File: src/rtl/uart_pkg.sv
// Shared UART definitions: FSM state encoding, data width and baud divider helper.
// Used by both the receiver and the transmitter stage.
package uart_pkg;

   localparam int DATA_BITS = 8;

   typedef enum logic [1:0] {
      S_IDLE  = 2'd0,
      S_START = 2'd1,
      S_DATA  = 2'd2,
      S_STOP  = 2'd3
   } uart_state_e;

   function automatic int baud_div(input int clk_mhz, input int baud);
      return (clk_mhz * 1_000_000) / baud;
   endfunction

endpackage

File: src/rtl/uart_rx_if.sv
// Serial line plus parallel byte/strobe outputs of the UART receiver.
// The slave side is the receiver, the master side drives RX_IN and consumes bytes.
interface uart_rx_if;
   import uart_pkg::*;

   logic                 RX_IN;
   logic [DATA_BITS-1:0] RX_DATA;
   logic                 RX_DONE;
   logic                 RX_ERR;
   logic                 RX_BUSY;

   modport master (
      output RX_IN,
      input  RX_DATA,
      input  RX_DONE,
      input  RX_ERR,
      input  RX_BUSY
   );

   modport slave (
      input  RX_IN,
      output RX_DATA,
      output RX_DONE,
      output RX_ERR,
      output RX_BUSY
   );

endinterface

File: src/rtl/uart_sync_edge.sv
// Two-flop synchroniser for an asynchronous input plus a falling-edge detector.
// All stages reset to 1 so an idle-high line produces no edge out of reset.
module uart_sync_edge (
   input  logic clk,
   input  logic rst_n,
   input  logic async_in,
   output logic sync_out,
   output logic fall
);

   logic meta_q, meta_d;
   logic sync_q, sync_d;
   logic dly_q,  dly_d;

   always_comb begin
      meta_d = async_in;
      sync_d = meta_q;
      dly_d  = sync_q;
   end

   always_ff @(posedge clk or negedge rst_n) begin
      if (!rst_n) begin
         meta_q <= 1'b1;
         sync_q <= 1'b1;
         dly_q  <= 1'b1;
      end else begin
         meta_q <= meta_d;
         sync_q <= sync_d;
         dly_q  <= dly_d;
      end
   end

   assign sync_out = sync_q;
   assign fall     = dly_q & ~sync_q;

endmodule

File: src/rtl/uart_rx.sv
// 8N1 UART receiver: mid-bit sampling from a baud counter, one-cycle done/error strobes.
// Define UART_RX_MAJORITY_EN to replace each single sample with a 2-of-3 majority vote.
module uart_rx #(
   parameter int CLK_FREQ  = 50,
   parameter int BAUD_RATE = 115200
) (
   input logic      clk,
   input logic      rst_n,
   uart_rx_if.slave bus
);
   import uart_pkg::*;

   localparam int BAUD_CNT = baud_div(CLK_FREQ, BAUD_RATE);
   localparam int HALF_CNT = BAUD_CNT / 2;
   localparam int BIT_W    = $clog2(DATA_BITS);

   localparam logic [15:0]      BAUD_LAST = 16'(BAUD_CNT - 1);
   localparam logic [BIT_W-1:0] LAST_BIT  = BIT_W'(DATA_BITS - 1);

   logic rx_s;
   logic rx_fall;
   logic sample_bit;

   uart_state_e          state_q,    state_d;
   logic [15:0]          baud_cnt_q, baud_cnt_d;
   logic [BIT_W-1:0]     bit_cnt_q,  bit_cnt_d;
   logic [DATA_BITS-1:0] shift_q,    shift_d;
   logic [DATA_BITS-1:0] data_q,     data_d;
   logic                 done_q,     done_d;
   logic                 err_q,      err_d;

   uart_sync_edge u_sync (
      .clk      (clk),
      .rst_n    (rst_n),
      .async_in (bus.RX_IN),
      .sync_out (rx_s),
      .fall     (rx_fall)
   );

`ifdef UART_RX_MAJORITY_EN
   // Voting over target-1..target+1 delays the start decision by one clock; later
   // decisions keep the full bit period, so every decision point shifts by one.
   localparam logic [15:0] START_LAST = 16'(HALF_CNT);

   logic [1:0] hist_q, hist_d;

   always_comb begin
      hist_d     = {hist_q[0], rx_s};
      sample_bit = (hist_q[1] & hist_q[0]) | (hist_q[1] & rx_s) | (hist_q[0] & rx_s);
   end

   always_ff @(posedge clk or negedge rst_n) begin
      if (!rst_n) begin
         hist_q <= 2'b11;
      end else begin
         hist_q <= hist_d;
      end
   end
`else
   localparam logic [15:0] START_LAST = 16'(HALF_CNT - 1);

   always_comb begin
      sample_bit = rx_s;
   end
`endif

   always_comb begin
      state_d    = state_q;
      baud_cnt_d = baud_cnt_q;
      bit_cnt_d  = bit_cnt_q;
      shift_d    = shift_q;
      data_d     = data_q;
      done_d     = 1'b0;
      err_d      = 1'b0;

      if (state_q != S_IDLE) begin
         baud_cnt_d = baud_cnt_q + 16'd1;
      end

      case (state_q)
         S_IDLE: begin
            if (rx_fall) begin
               state_d    = S_START;
               baud_cnt_d = 16'd0;
            end
         end
         S_START: begin
            if (baud_cnt_q == START_LAST) begin
               baud_cnt_d = 16'd0;
               bit_cnt_d  = '0;
               state_d    = sample_bit ? S_IDLE : S_DATA;
            end
         end
         S_DATA: begin
            if (baud_cnt_q == BAUD_LAST) begin
               baud_cnt_d         = 16'd0;
               shift_d[bit_cnt_q] = sample_bit;
               bit_cnt_d          = bit_cnt_q + BIT_W'(1);
               if (bit_cnt_q == LAST_BIT) begin
                  state_d = S_STOP;
               end
            end
         end
         S_STOP: begin
            // Deciding at mid-stop-bit leaves half a bit to catch a back-to-back start edge.
            if (baud_cnt_q == BAUD_LAST) begin
               baud_cnt_d = 16'd0;
               state_d    = S_IDLE;
               if (sample_bit) begin
                  data_d = shift_q;
                  done_d = 1'b1;
               end else begin
                  err_d  = 1'b1;
               end
            end
         end
         default: begin
            state_d    = S_IDLE;
            baud_cnt_d = 16'd0;
         end
      endcase
   end

   always_ff @(posedge clk or negedge rst_n) begin
      if (!rst_n) begin
         state_q    <= S_IDLE;
         baud_cnt_q <= 16'd0;
         bit_cnt_q  <= '0;
         shift_q    <= '0;
         data_q     <= '0;
         done_q     <= 1'b0;
         err_q      <= 1'b0;
      end else begin
         state_q    <= state_d;
         baud_cnt_q <= baud_cnt_d;
         bit_cnt_q  <= bit_cnt_d;
         shift_q    <= shift_d;
         data_q     <= data_d;
         done_q     <= done_d;
         err_q      <= err_d;
      end
   end

   assign bus.RX_DATA = data_q;
   assign bus.RX_DONE = done_q;
   assign bus.RX_ERR  = err_q;
   assign bus.RX_BUSY = (state_q != S_IDLE);

endmodule

File: src/flat_wrapper.sv
// flat-port wrapper written by rule: the top's interface ports become plain ports
module uart_rx_flat import uart_pkg::*;
#(
   parameter int CLK_FREQ  = 50,
   parameter int BAUD_RATE = 115200
)
  (clk, rst_n, bus_RX_IN, bus_RX_DATA, bus_RX_DONE, bus_RX_ERR, bus_RX_BUSY);
  uart_rx_if bus_i ();
  input logic clk;
  input logic rst_n;
  input wire logic [$bits(bus_i.RX_IN)-1:0] bus_RX_IN;
  output wire logic [$bits(bus_i.RX_DATA)-1:0] bus_RX_DATA;
  output wire logic [$bits(bus_i.RX_DONE)-1:0] bus_RX_DONE;
  output wire logic [$bits(bus_i.RX_ERR)-1:0] bus_RX_ERR;
  output wire logic [$bits(bus_i.RX_BUSY)-1:0] bus_RX_BUSY;
  assign bus_i.RX_IN = bus_RX_IN;
  assign bus_RX_DATA = bus_i.RX_DATA;
  assign bus_RX_DONE = bus_i.RX_DONE;
  assign bus_RX_ERR = bus_i.RX_ERR;
  assign bus_RX_BUSY = bus_i.RX_BUSY;
  uart_rx #(.CLK_FREQ(CLK_FREQ), .BAUD_RATE(BAUD_RATE)) u_core (.clk(clk), .rst_n(rst_n), .bus(bus_i));
endmodule
File: config.mk
export PLATFORM = asap7
export DESIGN_NAME = uart_rx_flat
export DESIGN_NICKNAME = d
export VERILOG_FILES = /design/src/rtl/uart_pkg.sv /design/src/rtl/uart_rx_if.sv /design/src/rtl/uart_sync_edge.sv /design/src/rtl/uart_rx.sv /design/src/flat_wrapper.sv
export SDC_FILE = /design/constraint.sdc
export NUM_CORES = 1
export LEC_CHECK = 0
export ABC_AREA = 1
export BUFFER_PORTS_ARGS = -buffer_cell BUFx2_ASAP7_75t_R
export CORE_ASPECT_RATIO = 0.7
export CORE_MARGIN = 1.5
export CORE_UTILIZATION = 50
export CORNER = WC
export DETAILED_ROUTE_END_ITERATION = 10
export GPL_TIMING_DRIVEN = 0
export MAX_ROUTING_LAYER = M5
export PLACE_DENSITY = 0.76
export SETUP_SLACK_MARGIN = 20.0
export SKIP_LAST_GASP = 1
export SYNTH_ARGS = -nofsm -noshare
export SYNTH_HDL_FRONTEND = slang
export SYNTH_HIERARCHICAL = 1
export SYNTH_MINIMUM_KEEP_SIZE = 0
export SYNTH_SLANG_ARGS = --single-unit
File: constraint.sdc
# times in ps, capacitances in fF
create_clock -name clk -period 820 [get_ports clk]
set_clock_uncertainty 5 [all_clocks]
set_input_delay 41 -clock clk [delete_from_list [all_inputs] [get_ports clk]]
set_output_delay 41 -clock clk [all_outputs]
set_load 1 [all_outputs]
File: asap7_excerpts/config.mk
# Some lines of asap7/config.mk
# The design's config.mk overrides what is set with ?=.
export DONT_USE_CELLS          = *x1p*_ASAP7* *xp*_ASAP7*
export DONT_USE_CELLS          += SDF* ICG*
export MIN_ROUTING_LAYER       ?= M2
export MIN_CLK_ROUTING_LAYER   ?= M4
export MAX_ROUTING_LAYER       ?= M7
File: asap7_excerpts/tech.lef
# Some lines of asap7/lef/asap7_tech_1x_201209.lef
LAYER M2
  TYPE ROUTING ;
  DIRECTION HORIZONTAL ;
  WIDTH 0.018 ;
  PITCH 0.045 0.036 ;
END M2
LAYER M3
  TYPE ROUTING ;
  DIRECTION VERTICAL ;
  PITCH 0.036 ;
  WIDTH 0.018 ;
END M3
LAYER M4
  TYPE ROUTING ;
  DIRECTION HORIZONTAL ;
  PITCH 0.048 ;
  WIDTH 0.024 ;
END M4
LAYER M5
  TYPE ROUTING ;
  DIRECTION VERTICAL ;
  PITCH 0.048 ;
  WIDTH 0.024 ;
END M5
LAYER M6
  TYPE ROUTING ;
  DIRECTION HORIZONTAL ;
  PITCH 0.064 ;
  WIDTH 0.032 ;
END M6
LAYER M7
  TYPE ROUTING ;
  DIRECTION VERTICAL ;
  PITCH 0.064 ;
  WIDTH 0.032 ;
  TYPE ROUTING ;
  DIRECTION VERTICAL ;
END M7
# Some lines of asap7/lef/asap7sc7p5t_28_R_1x_220121a.lef
SITE asap7sc7p5t
  CLASS CORE ;
  SIZE 0.054 BY 0.270 ;
END asap7sc7p5t
File: asap7_excerpts/setRC.tcl
# Some lines of asap7/setRC.tcl
# kohm/um and fF/um, for estimates until the routed wires are extracted.
set_layer_rc -layer M2 -resistance 4.62311E-02 -capacitance 1.84542E-01
set_layer_rc -layer M3 -resistance 3.63251E-02 -capacitance 1.53955E-01
set_layer_rc -layer M4 -resistance 2.03083E-02 -capacitance 1.89434E-01
set_layer_rc -layer M5 -resistance 1.93005E-02 -capacitance 1.71593E-01
set_layer_rc -layer M6 -resistance 1.18619E-02 -capacitance 1.76146E-01
set_layer_rc -layer M7 -resistance 1.25311E-02 -capacitance 1.47030E-01
set_wire_rc -signal -resistance 3.23151E-02 -capacitance 1.73323E-01
set_wire_rc -clock -resistance 5.13971E-02 -capacitance 1.44549E-01
File: asap7_excerpts/cells.lib
/* Excerpt of the cell library that the flow read, with its values unchanged. It holds, for a
   selection of cell families, the type with the most instances after synthesis of the first run.
   Some cells of the worst setup path after layout of the first run are included. Delay tables are
   given for some arcs of that path. Units and nominal conditions, the same in each file, are given
   once. Other cells, attributes and tables are omitted. */
/* asap7/lib/NLDM/asap7sc7p5t_INVBUF_RVT_SS_nldm_220122.lib.gz */
library (asap7sc7p5t_INVBUF_RVT_SS_nldm_211120) {
  delay_model : table_lookup;
  capacitive_load_unit (1,ff);
  leakage_power_unit : "1pW";
  time_unit : "1ps";
  voltage_unit : "1V";
  nom_temperature : 100;
  nom_voltage : 0.63;
  operating_conditions (PVT_0P63V_100C) {
    process : 1;
    temperature : 100;
    voltage : 0.63;
  }
  lu_table_template (delay_template_7x7_x1) {
    variable_1 : input_net_transition;
    variable_2 : total_output_net_capacitance;
  }
  cell (BUFx12f_ASAP7_75t_R) {
    area : 0.26244;
    pin (Y) {
      direction : output;
      function : "A";
      max_capacitance : 368.64;
      timing () {
        related_pin : "A";
        timing_sense : positive_unate;
        timing_type : combinational;
        cell_rise (delay_template_7x7_x1) {
          index_1 ("5, 10, 20, 40, 80, 160, 320");
          index_2 ("5.76, 11.52, 23.04, 46.08, 92.16, 184.32, 368.64");
          values ( \
            "20.9181, 24.8557, 31.7963, 44.8584, 70.4563, 121.402, 223.122", \
            "22.8209, 26.7596, 33.6961, 46.7635, 72.3666, 123.319, 225.032", \
            "26.4584, 30.3715, 37.3318, 50.3473, 75.9606, 126.935, 228.668", \
            "32.95, 36.8993, 43.8158, 56.9376, 82.5666, 133.532, 235.264", \
            "42.113, 46.1799, 53.2984, 66.4738, 92.1066, 143.016, 244.75", \
            "54.9534, 59.3618, 66.6964, 79.9182, 105.558, 156.542, 258.21", \
            "72.1665, 77.2751, 85.1705, 98.586, 124.202, 175.113, 277.101" \
          );
        }
      }
    }
    pin (A) {
      direction : input;
      capacitance : 2.17579;
    }
  }
  cell (INVx1_ASAP7_75t_R) {
    area : 0.04374;
    leakage_power () {
      value : 707.158;
    }
    pin (Y) {
      direction : output;
      function : "!A";
      max_capacitance : 46.08;
    }
    pin (A) {
      direction : input;
      capacitance : 0.578766;
    }
  }
}
/* asap7/lib/NLDM/asap7sc7p5t_OA_RVT_SS_nldm_211120.lib.gz */
library (asap7sc7p5t_OA_RVT_SS_nldm_211120) {
  cell (OAI21x1_ASAP7_75t_R) {
    area : 0.11664;
    leakage_power () {
      value : 1909.21;
    }
    pin (Y) {
      direction : output;
      function : "(!A1 * !A2) + (!B)";
      max_capacitance : 46.08;
    }
    pin (A1) {
      direction : input;
      capacitance : 1.02824;
    }
    pin (A2) {
      direction : input;
      capacitance : 0.874367;
    }
    pin (B) {
      direction : input;
      capacitance : 1.16756;
    }
  }
}
/* asap7/lib/NLDM/asap7sc7p5t_SEQ_RVT_SS_nldm_220123.lib */
library (asap7sc7p5t_SEQ_RVT_SS_nldm_220123) {
  cell (DFFASRHQNx1_ASAP7_75t_R) {
    area : 0.37908;
    leakage_power () {
      value : 4004.39;
    }
    pin (QN) {
      direction : output;
      function : "IQN";
      max_capacitance : 46.08;
    }
    pin (CLK) {
      direction : input;
      capacitance : 0.433982;
    }
    pin (D) {
      direction : input;
      capacitance : 0.527811;
    }
    pin (RESETN) {
      direction : input;
      capacitance : 0.704025;
    }
    pin (SETN) {
      direction : input;
      capacitance : 1.02641;
    }
    ff (IQN,IQNN) {
      clear : "!SETN";
      clocked_on : "CLK";
      next_state : "!D";
      preset : "!RESETN";
    }
  }
}
/* asap7/lib/NLDM/asap7sc7p5t_SIMPLE_RVT_SS_nldm_211120.lib.gz */
library (asap7sc7p5t_SIMPLE_RVT_SS_nldm_211120) {
  lu_table_template (delay_template_7x7_x1) {
    variable_1 : input_net_transition;
    variable_2 : total_output_net_capacitance;
  }
  cell (AND2x4_ASAP7_75t_R) {
    area : 0.1458;
    pin (Y) {
      direction : output;
      function : "(A * B)";
      max_capacitance : 184.32;
      timing () {
        related_pin : "A";
        timing_sense : positive_unate;
        timing_type : combinational;
        cell_fall (delay_template_7x7_x1) {
          index_1 ("5, 10, 20, 40, 80, 160, 320");
          index_2 ("2.88, 5.76, 11.52, 23.04, 46.08, 92.16, 184.32");
          values ( \
            "28.6154, 33.2683, 41.2069, 55.7248, 83.9237, 139.918, 251.681", \
            "30.2668, 34.9419, 42.8763, 57.4039, 85.6072, 141.6, 253.367", \
            "33.8165, 38.4801, 46.4199, 60.959, 89.1822, 145.18, 256.948", \
            "41.166, 45.7894, 53.7064, 68.2705, 96.4793, 152.477, 264.248", \
            "52.9337, 57.8123, 65.9665, 80.587, 108.803, 164.814, 276.547", \
            "68.7094, 74.0895, 82.6853, 97.5509, 125.807, 181.814, 293.544", \
            "90.0822, 96.0803, 105.4, 120.829, 149.275, 205.306, 317.226" \
          );
        }
      }
    }
    pin (A) {
      direction : input;
      capacitance : 0.952813;
    }
    pin (B) {
      direction : input;
      capacitance : 0.914873;
    }
  }
  cell (NAND2x1_ASAP7_75t_R) {
    area : 0.08748;
    leakage_power () {
      value : 1019.9;
    }
    pin (Y) {
      direction : output;
      function : "(!A) + (!B)";
      max_capacitance : 46.08;
    }
    pin (A) {
      direction : input;
      capacitance : 0.924899;
    }
    pin (B) {
      direction : input;
      capacitance : 0.924444;
    }
  }
  cell (NOR2x2_ASAP7_75t_R) {
    area : 0.1458;
    pin (Y) {
      direction : output;
      function : "(!A * !B)";
      max_capacitance : 92.16;
      timing () {
        related_pin : "B";
        timing_sense : negative_unate;
        timing_type : combinational;
        cell_fall (delay_template_7x7_x1) {
          index_1 ("5, 10, 20, 40, 80, 160, 320");
          index_2 ("1.44, 2.88, 5.76, 11.52, 23.04, 46.08, 92.16");
          values ( \
            "10.3059, 13.9895, 21.1008, 35.1225, 63.0514, 118.84, 230.519", \
            "12.0117, 15.7406, 22.9417, 36.9486, 64.8714, 120.69, 232.24", \
            "15.6109, 19.4243, 26.5561, 40.7421, 68.6444, 124.404, 235.833", \
            "20.764, 25.9905, 34.0992, 48.1849, 76.2921, 132.044, 243.336", \
            "28.0662, 35.3628, 46.5631, 63.4651, 91.5749, 147.092, 258.34", \
            "38.5984, 48.7032, 64.3616, 87.7314, 122.444, 178.716, 288.761", \
            "54.1154, 67.5355, 89.3344, 121.215, 169.709, 239.811, 352.845" \
          );
        }
      }
    }
    pin (A) {
      direction : input;
      capacitance : 1.81013;
    }
    pin (B) {
      direction : input;
      capacitance : 1.92722;
    }
  }
}
# After elaboration in Yosys (flattened, before gate mapping)
# Cells that the tools add are included.
dict set report totals {
  out_inout_bits 11
  word_cells 60
  register_bits 42
}
dict set report op_classes {
  muxes 24
  addsub 2
  n_reduce_logical 9
  bitwise_logic 2
  n_eq_ne 11
  n_lt_le_gt_ge 2
}
# operator count
set op_table {}
lappend op_table {{16-bit two-way mux} 4}
lappend op_table {{16-bit one-hot mux with 3 select lines} 1}
lappend op_table {{16-bit by 1-bit adder with 16-bit output, second input constant} 1}
lappend op_table {{16-bit by 8-bit == test with 1-bit output, second input constant} 1}
lappend op_table {{16-bit by 9-bit == test with 1-bit output, second input constant} 1}
lappend op_table {{2-bit two-way mux} 6}
lappend op_table {{2-bit by 1-bit inequality test with 1-bit output, second input constant} 5}
lappend op_table {{8-bit bitwise mux} 1}
lappend op_table {{2-bit one-hot mux with 4 select lines} 1}
lappend op_table {{1-bit two-way mux} 7}
lappend op_table {{3-bit two-way mux} 2}
lappend op_table {{3-bit one-hot mux with 2 select lines} 1}
lappend op_table {{3-bit AND reduction} 2}
lappend op_table {{5-bit AND reduction} 1}
lappend op_table {{2-bit == test, second input constant} 2}
lappend op_table {{3-bit by 4-bit < comparator with 1-bit output, second input constant} 1}
lappend op_table {{2-bit nonzero test} 2}
lappend op_table {{3-bit by 1-bit adder with 3-bit output, second input constant} 1}
lappend op_table {{1-bit demux with 3-bit select} 1}
lappend op_table {{3-bit == test, second input constant} 1}
lappend op_table {{3-bit by 1-bit >= comparator with 1-bit output, second input constant} 1}
lappend op_table {{2-bit by 1-bit == test with 1-bit output, second input constant} 1}
lappend op_table {{2-bit zero test} 1}
lappend op_table {{2-bit AND reduction} 1}
lappend op_table {{4 further kinds} 4}

# Logic depth before layout (Yosys ltp)
# Gate-level depths: netlist of the first run.
dict set report depth {
  depth_word 5
  ltp_mapped 10
}

# By module
# The synthesis of the first run kept the hierarchy.
# mod area_per_inst_um2 instances seq_area_each_um2 cells_each
set modules_own_cells {}
lappend modules_own_cells {uart_rx 40.474 1 14.784 288}
lappend modules_own_cells {uart_sync_edge 1.458 1 1.137 7}

# Worst setup path after synthesis of the first run
# OpenSTA, ideal clock, no wires.
dict set report synth_path {
  kind {reg-to-reg}
  start {register u_core.baud_cnt_q[14]}
  end {register u_core.data_q[7], in the netlist u_core/bus.RX_DATA[7]}
  period_less_slack_ps 408.1
  setup_slack_ps 411.9
  stages_incl_launch_ff 9
  path_buffers 1
  required_time_ps 776.5
  t_arrival_ps 364.7
  cell_sequence {DFFASRHQNx1 > NAND2x1 > NOR2x1 > NAND2x2 > NOR3x2 > NAND2x2 > BUFx12f > NAND2x2 > OAI21x1}
}
dict set report synth_between {
  elab_chain_len 2
}
# element line_no
set synth_rtl {}
lappend synth_rtl {{start: declaration} uart_rx.sv:25} ;# logic [15:0] baud_cnt_q, baud_cnt_d;
lappend synth_rtl {{start signal: assignment} uart_rx.sv:135} ;# baud_cnt_q <= baud_cnt_d;
lappend synth_rtl {{16-bit by 9-bit == test with 1-bit output} uart_rx.sv:106} ;# if (baud_cnt_q == BAUD_LAST) begin
lappend synth_rtl {{3-bit AND reduction (no line)} n/a}
lappend synth_rtl {{end signal: assignment} uart_rx.sv:138} ;# data_q <= data_d;
lappend synth_rtl {{end: declaration} uart_rx.sv:28} ;# logic [DATA_BITS-1:0] data_q, data_d;
# No other way between the ends.
# A chain may end at the register's enable or synchronous reset.

# Final worst setup path of the first run
dict set report layout_path {
  start {register u_core.baud_cnt_q[4]}
  end {register u_core.data_q[7], in the netlist u_core/bus.RX_DATA[7]}
}
# Same word-level chain as after synthesis.

# The excerpt's cells in the synthesized netlist of the first run
# lib_cell count area_um2
set synth_cells_by_type {}
lappend synth_cells_by_type {INVx1 43 1.881}
lappend synth_cells_by_type {DFFASRHQNx1 42 15.921}
lappend synth_cells_by_type {NAND2x1 39 3.412}
lappend synth_cells_by_type {OAI21x1 35 4.082}
lappend synth_cells_by_type {NOR2x2 8 1.166}
lappend synth_cells_by_type {BUFx12f 4 1.050}
lappend synth_cells_by_type {AND2x4 4 0.583}
lappend synth_cells_by_type {{types not in the excerpt (28)} 120 13.836}
lappend synth_cells_by_type {{all cells} 295 41.932}

# Slew, load and delay along the final worst setup path of the first run
# Loads are pin plus wire capacitance. Wire resistance can move a delay away from a plain table lookup.
dict set report layout_path_start {
  kind {reg-to-reg}
  launch_clk_at_ps 81.1
}
# lib_cell arc edges input_wire_delay_ps input_slew_ps output_load_fF cell_delay_ps
set layout_arcs {}
lappend layout_arcs {DFFASRHQNx1 {CLK to QN} {rise to rise} 0.0 38.1 5.79 131.2}
lappend layout_arcs {NOR2x2 {B to Y} {rise to fall} 0.5 103.4 5.15 48.8}
lappend layout_arcs {AND2x4 {A to Y} {fall to fall} 0.4 52.3 4.37 47.0}
lappend layout_arcs {NAND2x2 {B to Y} {fall to rise} 0.7 20.2 3.57 24.7}
lappend layout_arcs {NOR3x2 {A to Y} {rise to fall} 0.4 38.9 3.40 29.0}
lappend layout_arcs {NAND2x2 {B to Y} {fall to rise} 0.3 38.4 10.70 53.7}
lappend layout_arcs {BUFx12f {A to Y} {rise to rise} 2.8 90.6 11.60 47.6}
lappend layout_arcs {NAND2x2 {B to Y} {rise to fall} 0.9 24.2 1.22 14.1}
lappend layout_arcs {OAI21x1 {B to Y} {fall to rise} 0.1 14.8 0.56 10.9}
dict set report layout_capture {
  t_arrival_ps 494.2
  required_time_ps 867.9
  setup_slack_ps 373.7
}

==> flow_summary_export.csv, run 1 <==
group,metric,value,unit
status,status,"complete, no violations",
die,row_count,27,
die,fp.coreArea,79.5,sq um
sta,fin_crit,446,ps
sta,grt_setup_unrepaired,"no",
logic_synthesis,ys_top_cells_by_area,"DFFASRHQNx1 38%, OAI21x1 9.7%, NAND2x1 8.1%, NAND3x1 4.6%, NOR2x1 4.6%",
cells_and_area,drive_above_1_share,0.261,
placement,dpl-instance-area,46.2,sq um
logic_synthesis,avgSynthCellArea,0.142,sq um
critical_path,cpPeakStageDelay,131,ps
logic_synthesis,synth_cell_types,35,
detailed_routing,first_pass_iters,3,
worst_hold_path,hold_path.class,"in -> async",
critical_path,arrival,494,ps
cts,clockBufferDepth,2,
critical_path,cp_top_family,"simple AND/OR/NAND/NOR gates",
pwr,p_switching,68.0,uW
global_routing,grt.total_usage,0.0765,
die,dieArea,149,sq um
critical_path,cpMaxStageDelayCell,"DFFASRHQNx1",
global_routing,grt_max_degree,43,
placement,io_buffers,13,
critical_path,crit_path_start_kind,"flop",
cts,postCtsSetupBuffers,0,
critical_path,path_buf_inv,1,
die,die_y,10.7,um
critical_path,end_kind,"flop",
sta,slew_headroom,0.605,
critical_path,worstPathMaxFanout,10,
critical_path,path_cells,"NOR2x2 > AND2x4 > NAND2x2 > NOR3x2 > NAND2x2 > BUFx12f > NAND2x2 > OAI21x1",
critical_path,cp_common_cell,"NAND2x2",
pwr,p_leak,0.518,uW
cts,cts_tree,"done",
die,pin_count,14,
placement,gp_congestion,0.574,
cells_and_area,fin_area,47.8,sq um
pwr,powerDensity,3100,nW/um^2
cts,path_clk_slew,39,ps
cts,clkSinkCount,42,
detailed_routing,drc,0,
logic_synthesis,synth_area,41.9,sq um
logic_synthesis,yosysTopAreaCellShare,0.380,
global_routing,first_global_vias,2399,
sta,finalCritPeriodShare,0.544,
critical_path,critPathKind,"reg -> reg",
detailed_routing,drtIter0Drc,45,
pwr,seq_power_share,0.279,
cts,cts-root-buf,"BUFx4",
cts,h-tree-depth,2,
detailed_routing,ant_nets,0,
logic_synthesis,ys_ff_latch,42,
sta,tightest_slew,126,ps
sta,fmax,2240,MHz
pwr,p_int,79.6,uW
cells_and_area,nFillCells,448,
logic_synthesis,ys.warnings.count,34,
global_routing,grt-ovfl-total,0,
cells_and_area,diodes,0,
detailed_routing,num_vias,2574,
logic_synthesis,synth_cells,295,
cts,numCtsBuffers,5,
placement,dp_hpwl,521,um
logic_synthesis,yosys.area.top_type,"DFFASRHQNx1",
pwr,vdd_ir_drop_max,2850,uV
critical_path,cp.required,868,ps
sta,hold_viol_final,0,
pwr,pwr-share-comb,0.542,
sta,setup_viol_count_final,0,
cts,insertion_delay,82,ps
sta,finalMaxSlewViolations,0,
die,dieWidth,13.9,um
sta,finalSetupTns,0,ps
pwr,swShare,0.459,
flow_run,cap_violations,0,
logic_synthesis,yosysSeqAreaShare,0.380,
cells_and_area,area_delta_synth_final,14.0,%
die,initial_core_util,0.527,
detailed_routing,routed_via_density,6.16,
detailed_routing,post_drt_wl_per_cell,1.64,um
cells_and_area,final_nets,366,
pwr,p_clk_frac,0.179,
detailed_routing,wirelength,685,um
global_routing,grt_pass1_wl,1140,um
[final timing paths]
| kind | startpoint | to | slack (ps) | cells after the start |
|---|---|---|---|---|
| worst max-delay path | u_core/baud_cnt_q[4] | u_core/bus.RX_DATA[7] | 374 | 8 |
| worst min-delay path | rst_n | u_core/u_sync/meta_q | 19 | 4 |
| worst max register to register | u_core/baud_cnt_q[4] | u_core/bus.RX_DATA[7] | 374 | 8 |
| worst min register to register | u_core/u_sync/meta_q | u_core/u_sync/sync_out | 63 | 1 |
| max in group asynchronous | rst_n | u_core/u_sync/sync_out | 723 | 4 |
| min in group clk | bus_RX_IN | u_core/u_sync/meta_q | 29 | 4 |
[routing by layer]
| metal | wire [um] | share of wire | GRT usage |
|---|---|---|---|
| M2 | 315 | 0.46 | 0.150 |
| M3 | 306 | 0.45 | 0.108 |
| M4 | 48 | 0.070 | 0.0153 |
| M5 | 14 | 0.020 | 0.0135 |
| M6 | 0 | 0 | - |
| M7 | 0 | 0 | - |
[per-stage QoR]
step                      std cells  worst slack [ps]  hold slack, ps   util  power [uW]
final                           418               374            18.9  0.601         148
after global routing            418               358            17.9  0.601         153
after CTS                       413               375            14.8  0.593         148
after detailed placement        402               379            43.0  0.581         121
after global placement          402               383            43.0  0.581         121
after floorplan                 335               412           -6.84      -         113
[flip-flops by register name, summed over array words and instances, names as in the netlist]
| signal | count |
|---|---|
| u_core/bit_cnt_q | 3 |
| u_core/bus.RX_DATA | 8 |
| u_core/baud_cnt_q | 16 |
| u_core/u_sync/sync_out | 1 |
| u_core/shift_q | 8 |
| u_core/u_sync/dly_q | 1 |
| u_core/state_q | 2 |
| u_core/bus.RX_ERR | 1 |
| u_core/bus.RX_DONE | 1 |
| u_core/u_sync/meta_q | 1 |
[kinds of logic (layout without fill, tap and decap cells)]
family	Yosys count	in the layout	share of synthesized area
and+or+nand+nor	129	129	0.336
xor gates and xnor gates	7	7	0.0275
DFF	42	42	0.380
AOI/OAI and AO/OA	57	57	0.159
other	2	42	0.00209
buffers and inverters	58	87	0.0967
[power groups by stage]
stage / combinational, uW / sequential [uW] / clock, uW
3_3_place_gp: 78.4 / 42.1 / 0
6_report: 80.3 / 41.3 / 26.5
5_1_grt: 83.8 / 41.6 / 28.0
3_5_place_dp: 79.2 / 42.2 / 0
2_1_floorplan: 71.2 / 41.5 / 0
4_1_cts: 79.6 / 41.2 / 26.9
[cell usage in the layout, fill, tap and decap left out, types with 2 or more instances in the layout]
master / synthesis / routed
BUFx2: 2 / 22
TIEHIx1: 2 / 42
OR3x1: 8 / 8
BUFx6f: 3 / 4
BUFx4: 0 / 5
BUFx12f: 4 / 5
NOR2x1: 22 / 22
XOR2x1: 2 / 2
OA21x2: 6 / 6
AND2x4: 4 / 4
OAI22x1: 5 / 5
AOI21x1: 5 / 5
NAND3x1: 12 / 12
NAND2x1: 39 / 39
INVx1: 43 / 43
AND2x2: 14 / 14
XOR2x2: 4 / 4
NAND2x2: 11 / 11
AND3x1: 5 / 5
AO21x1: 4 / 4
NOR2x2: 8 / 8
NOR3x1: 2 / 2
INVx4: 1 / 2
INVx2: 2 / 2
OAI21x1: 35 / 35
DFFASRHQNx1: 42 / 42
[cell usage after synthesis]
master	instances
AND2x2	14
AND2x4	4
AND3x1	5
AND4x1	1
AO21x1	4
AO32x1	1
AOI211x1	1
AOI21x1	5
BUFx12f	4
BUFx2	2
BUFx3	1
BUFx6f	3
DFFASRHQNx1	42
INVx1	43
INVx2	2
INVx4	1
INVx5	1
INVx8	1
NAND2x1	39
NAND2x2	11
NAND3x1	12
NAND3x2	1
NOR2x1	22
NOR2x2	8
NOR3x1	2
NOR3x2	1
OA21x2	6
OAI21x1	35
OAI22x1	5
OR2x2	1
OR3x1	8
TIEHIx1	2
XNOR2x2	1
XOR2x1	2
XOR2x2	4
[layout make-up]
type                       count  area (sq um)  area share
multi-input combinational    193          21.9       0.458
sequential                    42          15.9       0.333
inverter                      48          2.33      0.0488
tie                           42          1.84      0.0384
timing repair buffer          21          1.79      0.0375
buffer                        10          1.72      0.0360
tap                           54          1.57      0.0329
clock buffer                   6         0.583      0.0122
clock inverter                 2         0.160     0.00336
[worst min-delay path, stage by stage]
cell	delay (ps)
BUFx2	19
BUFx2	23
BUFx2	33
BUFx6f	37
[repair_timing]
item,4_1_cts,5_1_grt
gates resized for setup,0,0
hold buffers,3,3
hold endpoints to repair,1,9
setup endpoints to repair,0,0
Power figures use the tool's default switching activity.
==> run 2, diff against run 1 <==
--- a/config.mk
+++ b/config.mk
@@ -5,7 +5,7 @@
 export SDC_FILE = /design/constraint.sdc
 export NUM_CORES = 1
 export LEC_CHECK = 0
-export ABC_AREA = 1
+export ABC_AREA = 0
 export BUFFER_PORTS_ARGS = -buffer_cell BUFx2_ASAP7_75t_R
 export CORE_ASPECT_RATIO = 0.7
 export CORE_MARGIN = 1.5
@@ -14,7 +14,7 @@
 export DETAILED_ROUTE_END_ITERATION = 10
 export GPL_TIMING_DRIVEN = 0
 export MAX_ROUTING_LAYER = M5
-export PLACE_DENSITY = 0.76
+export PLACE_DENSITY = 0.79
 export SETUP_SLACK_MARGIN = 20.0
 export SKIP_LAST_GASP = 1
 export SYNTH_ARGS = -nofsm -noshare
==> constraint.sdc (replaced) <==
# times in ps, capacitances in fF
create_clock -name clk -period 370 [get_ports clk]
set_clock_uncertainty 5 [all_clocks]
set_input_delay 18.5 -clock clk [delete_from_list [all_inputs] [get_ports clk]]
set_output_delay 18.5 -clock clk [all_outputs]
set_load 1 [all_outputs]
==> run 2 against run 1 <==
The flow now finishes with violations (setup timing). Worst setup slack lost 500 ps. Hold slack lost 13 ps. Fmax shrank 10%. Global-route usage grew 0.28 points. Largest cell class is now sequential cells. Register-to-register slack lost 500 ps. Synthesized cell count shrank 21%. Highest routed layer unchanged. Clock power grew 76%.
==> flow_summary_export.csv, run 2 <==
group,metric,value,unit
status,status,"complete, but fails checks",
status,violations,"setup timing",
sta,setup_viol_count_final,38,
critical_path,crit_path_start_kind,"flop",
logic_synthesis,avgSynthCellArea,0.144,sq um
logic_synthesis,synth.top_cells.by_count,"42 x DFFASRHQNx1, 29 x INVx1, 19 x OA21x2, 17 x NAND2x1, 15 x AND2x2",
sta,finalMaxSlewViolations,0,
sta,grt_setup_unrepaired,"yes",
die,dieWidth,12.8,um
logic_synthesis,synth_cells,234,
detailed_routing,post_drt_wl_per_cell,1.61,um
sta,fin_crit,497,ps
logic_synthesis,synth_cell_types,33,
placement,dpl.cell_count,335,
logic_synthesis,synthArstFlopShare,1.00,
worst_hold_path,hold_path.class,"in -> async",
cells_and_area,instances_no_fill,382,
global_routing,grt_max_degree,43,
cells_and_area,post-route-util,0.667,
cells_and_area,final_common_cell,"BUFx2",
critical_path,arrival,544,ps
critical_path,critPathKind,"reg -> reg",
critical_path,cpMaxStageDelayCell,"DFFASRHQNx1",
pwr,vdd_ir_drop_max,2780,uV
placement,io_buffers,13,
logic_synthesis,synth_ff_type,"DFFASRHQNx1",
die,row_count,24,
sta,tightest_slew,282,ps
critical_path,path_cells,"BUFx6f > OR4x1 > OR5x1 > OA21x2 > BUFx6f > OR4x1 > XNOR2x1",
detailed_routing,first_pass_iters,2,
detailed_routing,drc,0,
logic_synthesis,synth_area,33.7,sq um
die,initial_core_util,0.531,
logic_synthesis,yosysTopAreaCellShare,0.473,
flow_run,cap_violations,0,
sta,hold_viol_final,0,
cts,path_clk_slew,58,ps
die,pin_count,14,
pwr,finalPower,234,uW
global_routing,grt-ovfl-total,0,
detailed_routing,num_vias,2488,
logic_synthesis,yosys.area.top_type,"DFFASRHQNx1",
cts,cts_tree,"done",
cts,insertion_delay,81,ps
pwr,p_leak,0.514,uW
cells_and_area,diodes,0,
sta,fmax,2010,MHz
critical_path,cp.required,417,ps
cts,clkSinkCount,42,
cts,clockBufferDepth,2,
detailed_routing,m3WireLength,277,um
detailed_routing,drtIter0Drc,97,
logic_synthesis,post-synth-top-count-cell,"DFFASRHQNx1",
sta,finalSetupTns,-3674,ps
die,die_y,9.86,um
cells_and_area,final_nets,337,
sta,slew_headroom,0.118,
placement,dp_hpwl,411,um
detailed_routing,routed-wl-m4,63,um
cells_and_area,fin_area,42.2,sq um
sta,finalWorstSetupSlack,-127,ps
pwr,powerDensity,5540,nW/um^2
cts,numCtsBuffers,5,
logic_synthesis,yosysSeqAreaShare,0.473,
critical_path,worstPathMaxFanout,5,
detailed_routing,ant_nets,0,
detailed_routing,wl_m2,261,um
logic_synthesis,ys_ff_latch,42,
logic_synthesis,ys.warnings.count,34,
global_routing,first_global_vias,2153,
detailed_routing,routed_via_density,6.51,
global_routing,grt.total_usage,0.0794,
critical_path,cpPeakStageDelay,104,ps
die,dieArea,126,sq um
cells_and_area,area_delta_synth_final,25.5,%
cells_and_area,regMostFlops,"u_core/baud_cnt_q",
cells_and_area,largest_reg_flops,16,
cells_and_area,most-common-layout-cells,"55 x BUFx2, 42 x DFFASRHQNx1, 42 x TIEHIx1, 28 x INVx1, 19 x OA21x2",
cells_and_area,drive_above_1_share,0.386,
placement,dpl-instance-area,38.1,sq um
sta,finalCritPeriodShare,1.34,
die,fp.coreArea,63.3,sq um
cts,cts-root-buf,"BUFx2",
cts,h-tree-depth,2,
critical_path,end_kind,"flop",
placement,gp_congestion,0.603,
logic_synthesis,ys_top_cells_by_area,"DFFASRHQNx1 47%, OA21x2 5.8%, OAI21x1 4.9%, NAND2x1 4.4%, AND2x2 3.9%",
global_routing,grt_pass1_wl,1010,um
detailed_routing,wirelength,615,um
[run 2: cell count changes after synthesis, moves of 8 or more]
cell	delta
INVx1	-14
NAND2x1	-22
NAND2x2	-11
NAND3x1	-12
NOR2x1	-12
OA21x2	+13
OAI21x1	-21
OR2x2	+8
[run 2: critical path, delay by kind of cell (launching register included)]
family | cells | cell delay [ps]
and+or+nand+nor | 3 | 222
DFF | 1 | 104
buffers and inverters | 2 | 63
AOI/OAI and AO/OA | 1 | 50
xor gates and xnor gates | 1 | 22
[run 2: final timing paths]
path / from / to / depth (start not counted) / slack (ps)
worst max-delay path: u_core/baud_cnt_q[5] / u_core/state_q[0] / 7 / -127
max in group asynchronous: rst_n / u_core/u_sync/dly_q / 2 / 235
worst min register to register: u_core/u_sync/meta_q / u_core/u_sync/sync_out / 1 / 58
min in group clk: bus_RX_IN / u_core/u_sync/meta_q / 5 / 30
worst min-delay path: rst_n / u_core/bit_cnt_q[0] / 2 / 6
worst max register to register: u_core/baud_cnt_q[5] / u_core/state_q[0] / 7 / -127
[run 2: cell families after synthesis]
family,count (synthesis),synth area share
simple gates,88,0.245
xor+xnor,1,0.00520
flops,42,0.473
other cells,2,0.00260
buf+inv,45,0.0810
compound gates,56,0.193
[run 2: through the flow]
stage / worst slack [ps] / hold slack (ps)
after global placement: -132 / 20.4
after floorplan: -106 / -29.3
after detailed placement: -132 / 20.4
after global routing: -134 / 8.89
after CTS: -127 / 0.717
final: -127 / 6.13
[run 2: layer usage]
layer  global-route usage  vias up  share of wire
M7                      -        -              0
M4                 0.0175       18           0.10
M1                      -      945              -
M2                  0.162     1367           0.42
M5                 0.0166        0          0.021
M3                  0.104      158           0.45
M6                      -        0              0
[run 2: layout make-up]
class | count | area [sq um]
fillers | 330 | 21.1
flip-flops and latches | 42 | 15.9
multi-input cells | 145 | 15.2
repair buffers | 55 | 4.49
tie cells | 42 | 1.84
plain buffers | 13 | 1.49
inverters | 30 | 1.40
well taps | 48 | 1.40
clock buffers | 7 | 0.510
[run 2: report_power, final]
group,internal (uW),switching [uW],leakage (uW)
clock,14.9,31.7,0.00660
combinational,53.4,56.2,0.428
sequential,73.3,3.74,0.0793
[run 2: repair_timing]
item / in CTS / in global routing
cloned: 1 / 0
resized for setup: 17 / 10
pin swaps: 25 / 18
setup buffers: 32 / 6
hold endpoints to repair: 40 / 1
setup endpoints to repair: 40 / 39
hold buffers: 4 / 1
==> run 3, diff against run 2 <==
--- a/config.mk
+++ b/config.mk
@@ -7,14 +7,14 @@
 export LEC_CHECK = 0
 export ABC_AREA = 0
 export BUFFER_PORTS_ARGS = -buffer_cell BUFx2_ASAP7_75t_R
-export CORE_ASPECT_RATIO = 0.7
+export CORE_ASPECT_RATIO = 0.75
 export CORE_MARGIN = 1.5
-export CORE_UTILIZATION = 50
+export CORE_UTILIZATION = 45
 export CORNER = WC
 export DETAILED_ROUTE_END_ITERATION = 10
 export GPL_TIMING_DRIVEN = 0
 export MAX_ROUTING_LAYER = M5
-export PLACE_DENSITY = 0.79
+export PLACE_DENSITY = 0.73
 export SETUP_SLACK_MARGIN = 20.0
 export SKIP_LAST_GASP = 1
 export SYNTH_ARGS = -nofsm -noshare
==> run 3 against run 2 <==
The flow still finishes with violations (setup timing). Clock power is 26% higher. Die area is 7.8% higher. Via count is 1.8% lower. Sequential power hardly changed. Global-route usage is 0.44 points lower. Routed wire length is 0.49% higher. Critical path depth stayed put. Cell count is 1.8% higher. Worst setup slack better by 6.2 ps. Flip-flop and latch count stayed put. Fmax is 1.3% higher. Highest routed layer unchanged.
==> flow_summary_export.csv, run 3 (synthesis gave the netlist of run 2 again) <==
group,metric,value,unit
status,status,"complete, but fails checks",
status,violations,"setup timing",
pwr,p_leak,0.522,uW
detailed_routing,drc,0,
critical_path,arrival,539,ps
placement,preCtsSetupSlack,-130,ps
global_routing,grt.total_usage,0.0750,
pwr,vdd_ir_drop_max,2730,uV
die,dieWidth,13.0,um
worst_hold_path,hold_path.class,"in -> async",
critical_path,crit_path_start_kind,"flop",
global_routing,grt-ovfl-total,0,
cells_and_area,regMostFlops,"u_core/baud_cnt_q",
cts,cts_tree,"done",
pwr,powerDensity,5680,nW/um^2
sta,fin_crit,491,ps
global_routing,grt_max_degree,43,
detailed_routing,ant_nets,0,
sta,fmax,2040,MHz
cts,clockBufferDepth,2,
detailed_routing,drtIter0Drc,67,
critical_path,critPathKind,"reg -> reg",
cells_and_area,drive_above_1_share,0.385,
cts,clkSinkCount,42,
detailed_routing,first_pass_iters,4,
sta,tightest_slew,288,ps
sta,finalSetupTns,-3395,ps
sta,finalMaxSlewViolations,0,
cells_and_area,diodes,0,
sta,finalCritPeriodShare,1.33,
sta,grt_setup_unrepaired,"yes",
die,initial_core_util,0.465,
sta,hold-worst-slack,0.974,ps
detailed_routing,wirelength,618,um
die,row_count,27,
critical_path,cp.required,419,ps
critical_path,worstPathMaxFanout,5,
cts,cts-root-buf,"BUFx2",
cells_and_area,largest_reg_flops,16,
cts,path_clk_slew,67,ps
die,die_y,10.5,um
flow_run,cap_violations,0,
detailed_routing,post_drt_wl_per_cell,1.59,um
pwr,finalPower,243,uW
placement,gp_congestion,0.571,
global_routing,grt_pass1_wl,1030,um
cells_and_area,area_delta_synth_final,26.8,%
sta,slew_headroom,0.101,
sta,finalWorstSetupSlack,-121,ps
sta,hold_viol_final,0,
placement,io_buffers,13,
sta,setup_viol_count_final,38,
cells_and_area,final_nets,337,
cells_and_area,final_common_cell,"BUFx2",
die,fp.coreArea,72.4,sq um
detailed_routing,num_vias,2444,
cts,insertion_delay,82,ps
die,pin_count,14,
global_routing,first_global_vias,2227,
cts,numCtsBuffers,5,
detailed_routing,routed_via_density,6.28,
die,dieArea,136,sq um
cells_and_area,most-common-layout-cells,"48 x BUFx2, 42 x DFFASRHQNx1, 42 x TIEHIx1, 28 x INVx1, 19 x OA21x2",
critical_path,end_kind,"flop",
placement,dp_hpwl,416,um
cts,h-tree-depth,2,
[run 3: changes by cell type in the layout (fill, tap and decap cells not counted)]
cell    change
BUFx3       +6
AO22x1      +1
BUFx2       -7
INVx3       +1
BUFx10      +1
AO22x2      -1
BUFx6f      -2
BUFx4f      +1
AND2x4      +1
INVx6       +1
AND2x2      -1
[run 3: what timing repair did]
| action | in CTS | in global routing |
|---|---|---|
| pin swaps | 29 | 16 |
| resized for setup | 17 | 6 |
| setup buffers | 31 | 5 |
| cloned | 1 | 0 |
| endpoints found under the hold margin | 40 | 0 |
| hold buffers | 5 | 0 |
| setup endpoints to repair | 40 | 39 |
[run 3: through the flow]
step,utilization,area (sq um),instances
finish,0.589,42.7,389
CTS,0.582,42.2,384
floorplan,-,35.7,274
global placement,0.528,38.2,341
detailed placement,0.528,38.2,341
global route,0.589,42.7,389
[run 3: cell type report]
class | count | area [sq um]
tie | 42 | 1.84
tap | 54 | 1.57
timing repair buffer | 55 | 4.48
inverter | 30 | 1.40
multi-input combinational | 145 | 15.2
buffer | 13 | 1.49
clock inverter | 2 | 0.190
fill | 384 | 29.8
clock buffer | 6 | 0.569
sequential | 42 | 15.9
[run 3: metal layers]
metal | vias up | wire (um) | track usage
M3 | 158 | 283 | 0.104
M2 | 1331 | 260 | 0.148
M4 | 9 | 65 | 0.0174
M7 | - | 0 | -
M1 | 946 | - | -
M6 | 0 | 0 | -
M5 | 0 | 9 | 0.0121
[run 3: power by group]
group,internal [uW],switching (uW)
Combinational,51.0,55.3
Sequential,73.3,3.65
Clock,22.5,36.2
[run 3: worst paths after layout]
kind / depth (start not counted) / end / start / slack [ps]
max: 7 / u_core/state_q[0] / u_core/baud_cnt_q[4] / -121
min: 2 / u_core/bus.RX_DATA[5] / rst_n / 1
max reg2reg: 7 / u_core/state_q[0] / u_core/baud_cnt_q[4] / -121
min reg2reg: 1 / u_core/u_sync/sync_out / u_core/u_sync/meta_q / 61
max in group asynchronous: 2 / u_core/u_sync/meta_q / rst_n / 226
min in group clk: 5 / u_core/u_sync/meta_q / bus_RX_IN / 25
[run 3: critical path, stage by stage (launching register included)]
cell,delay (ps)
DFFASRHQNx1,104
BUFx6f,35
OR4x1,63
OR5x1,94
OA21x2,50
BUFx6f,28
OR4x1,61
XNOR2x1,22
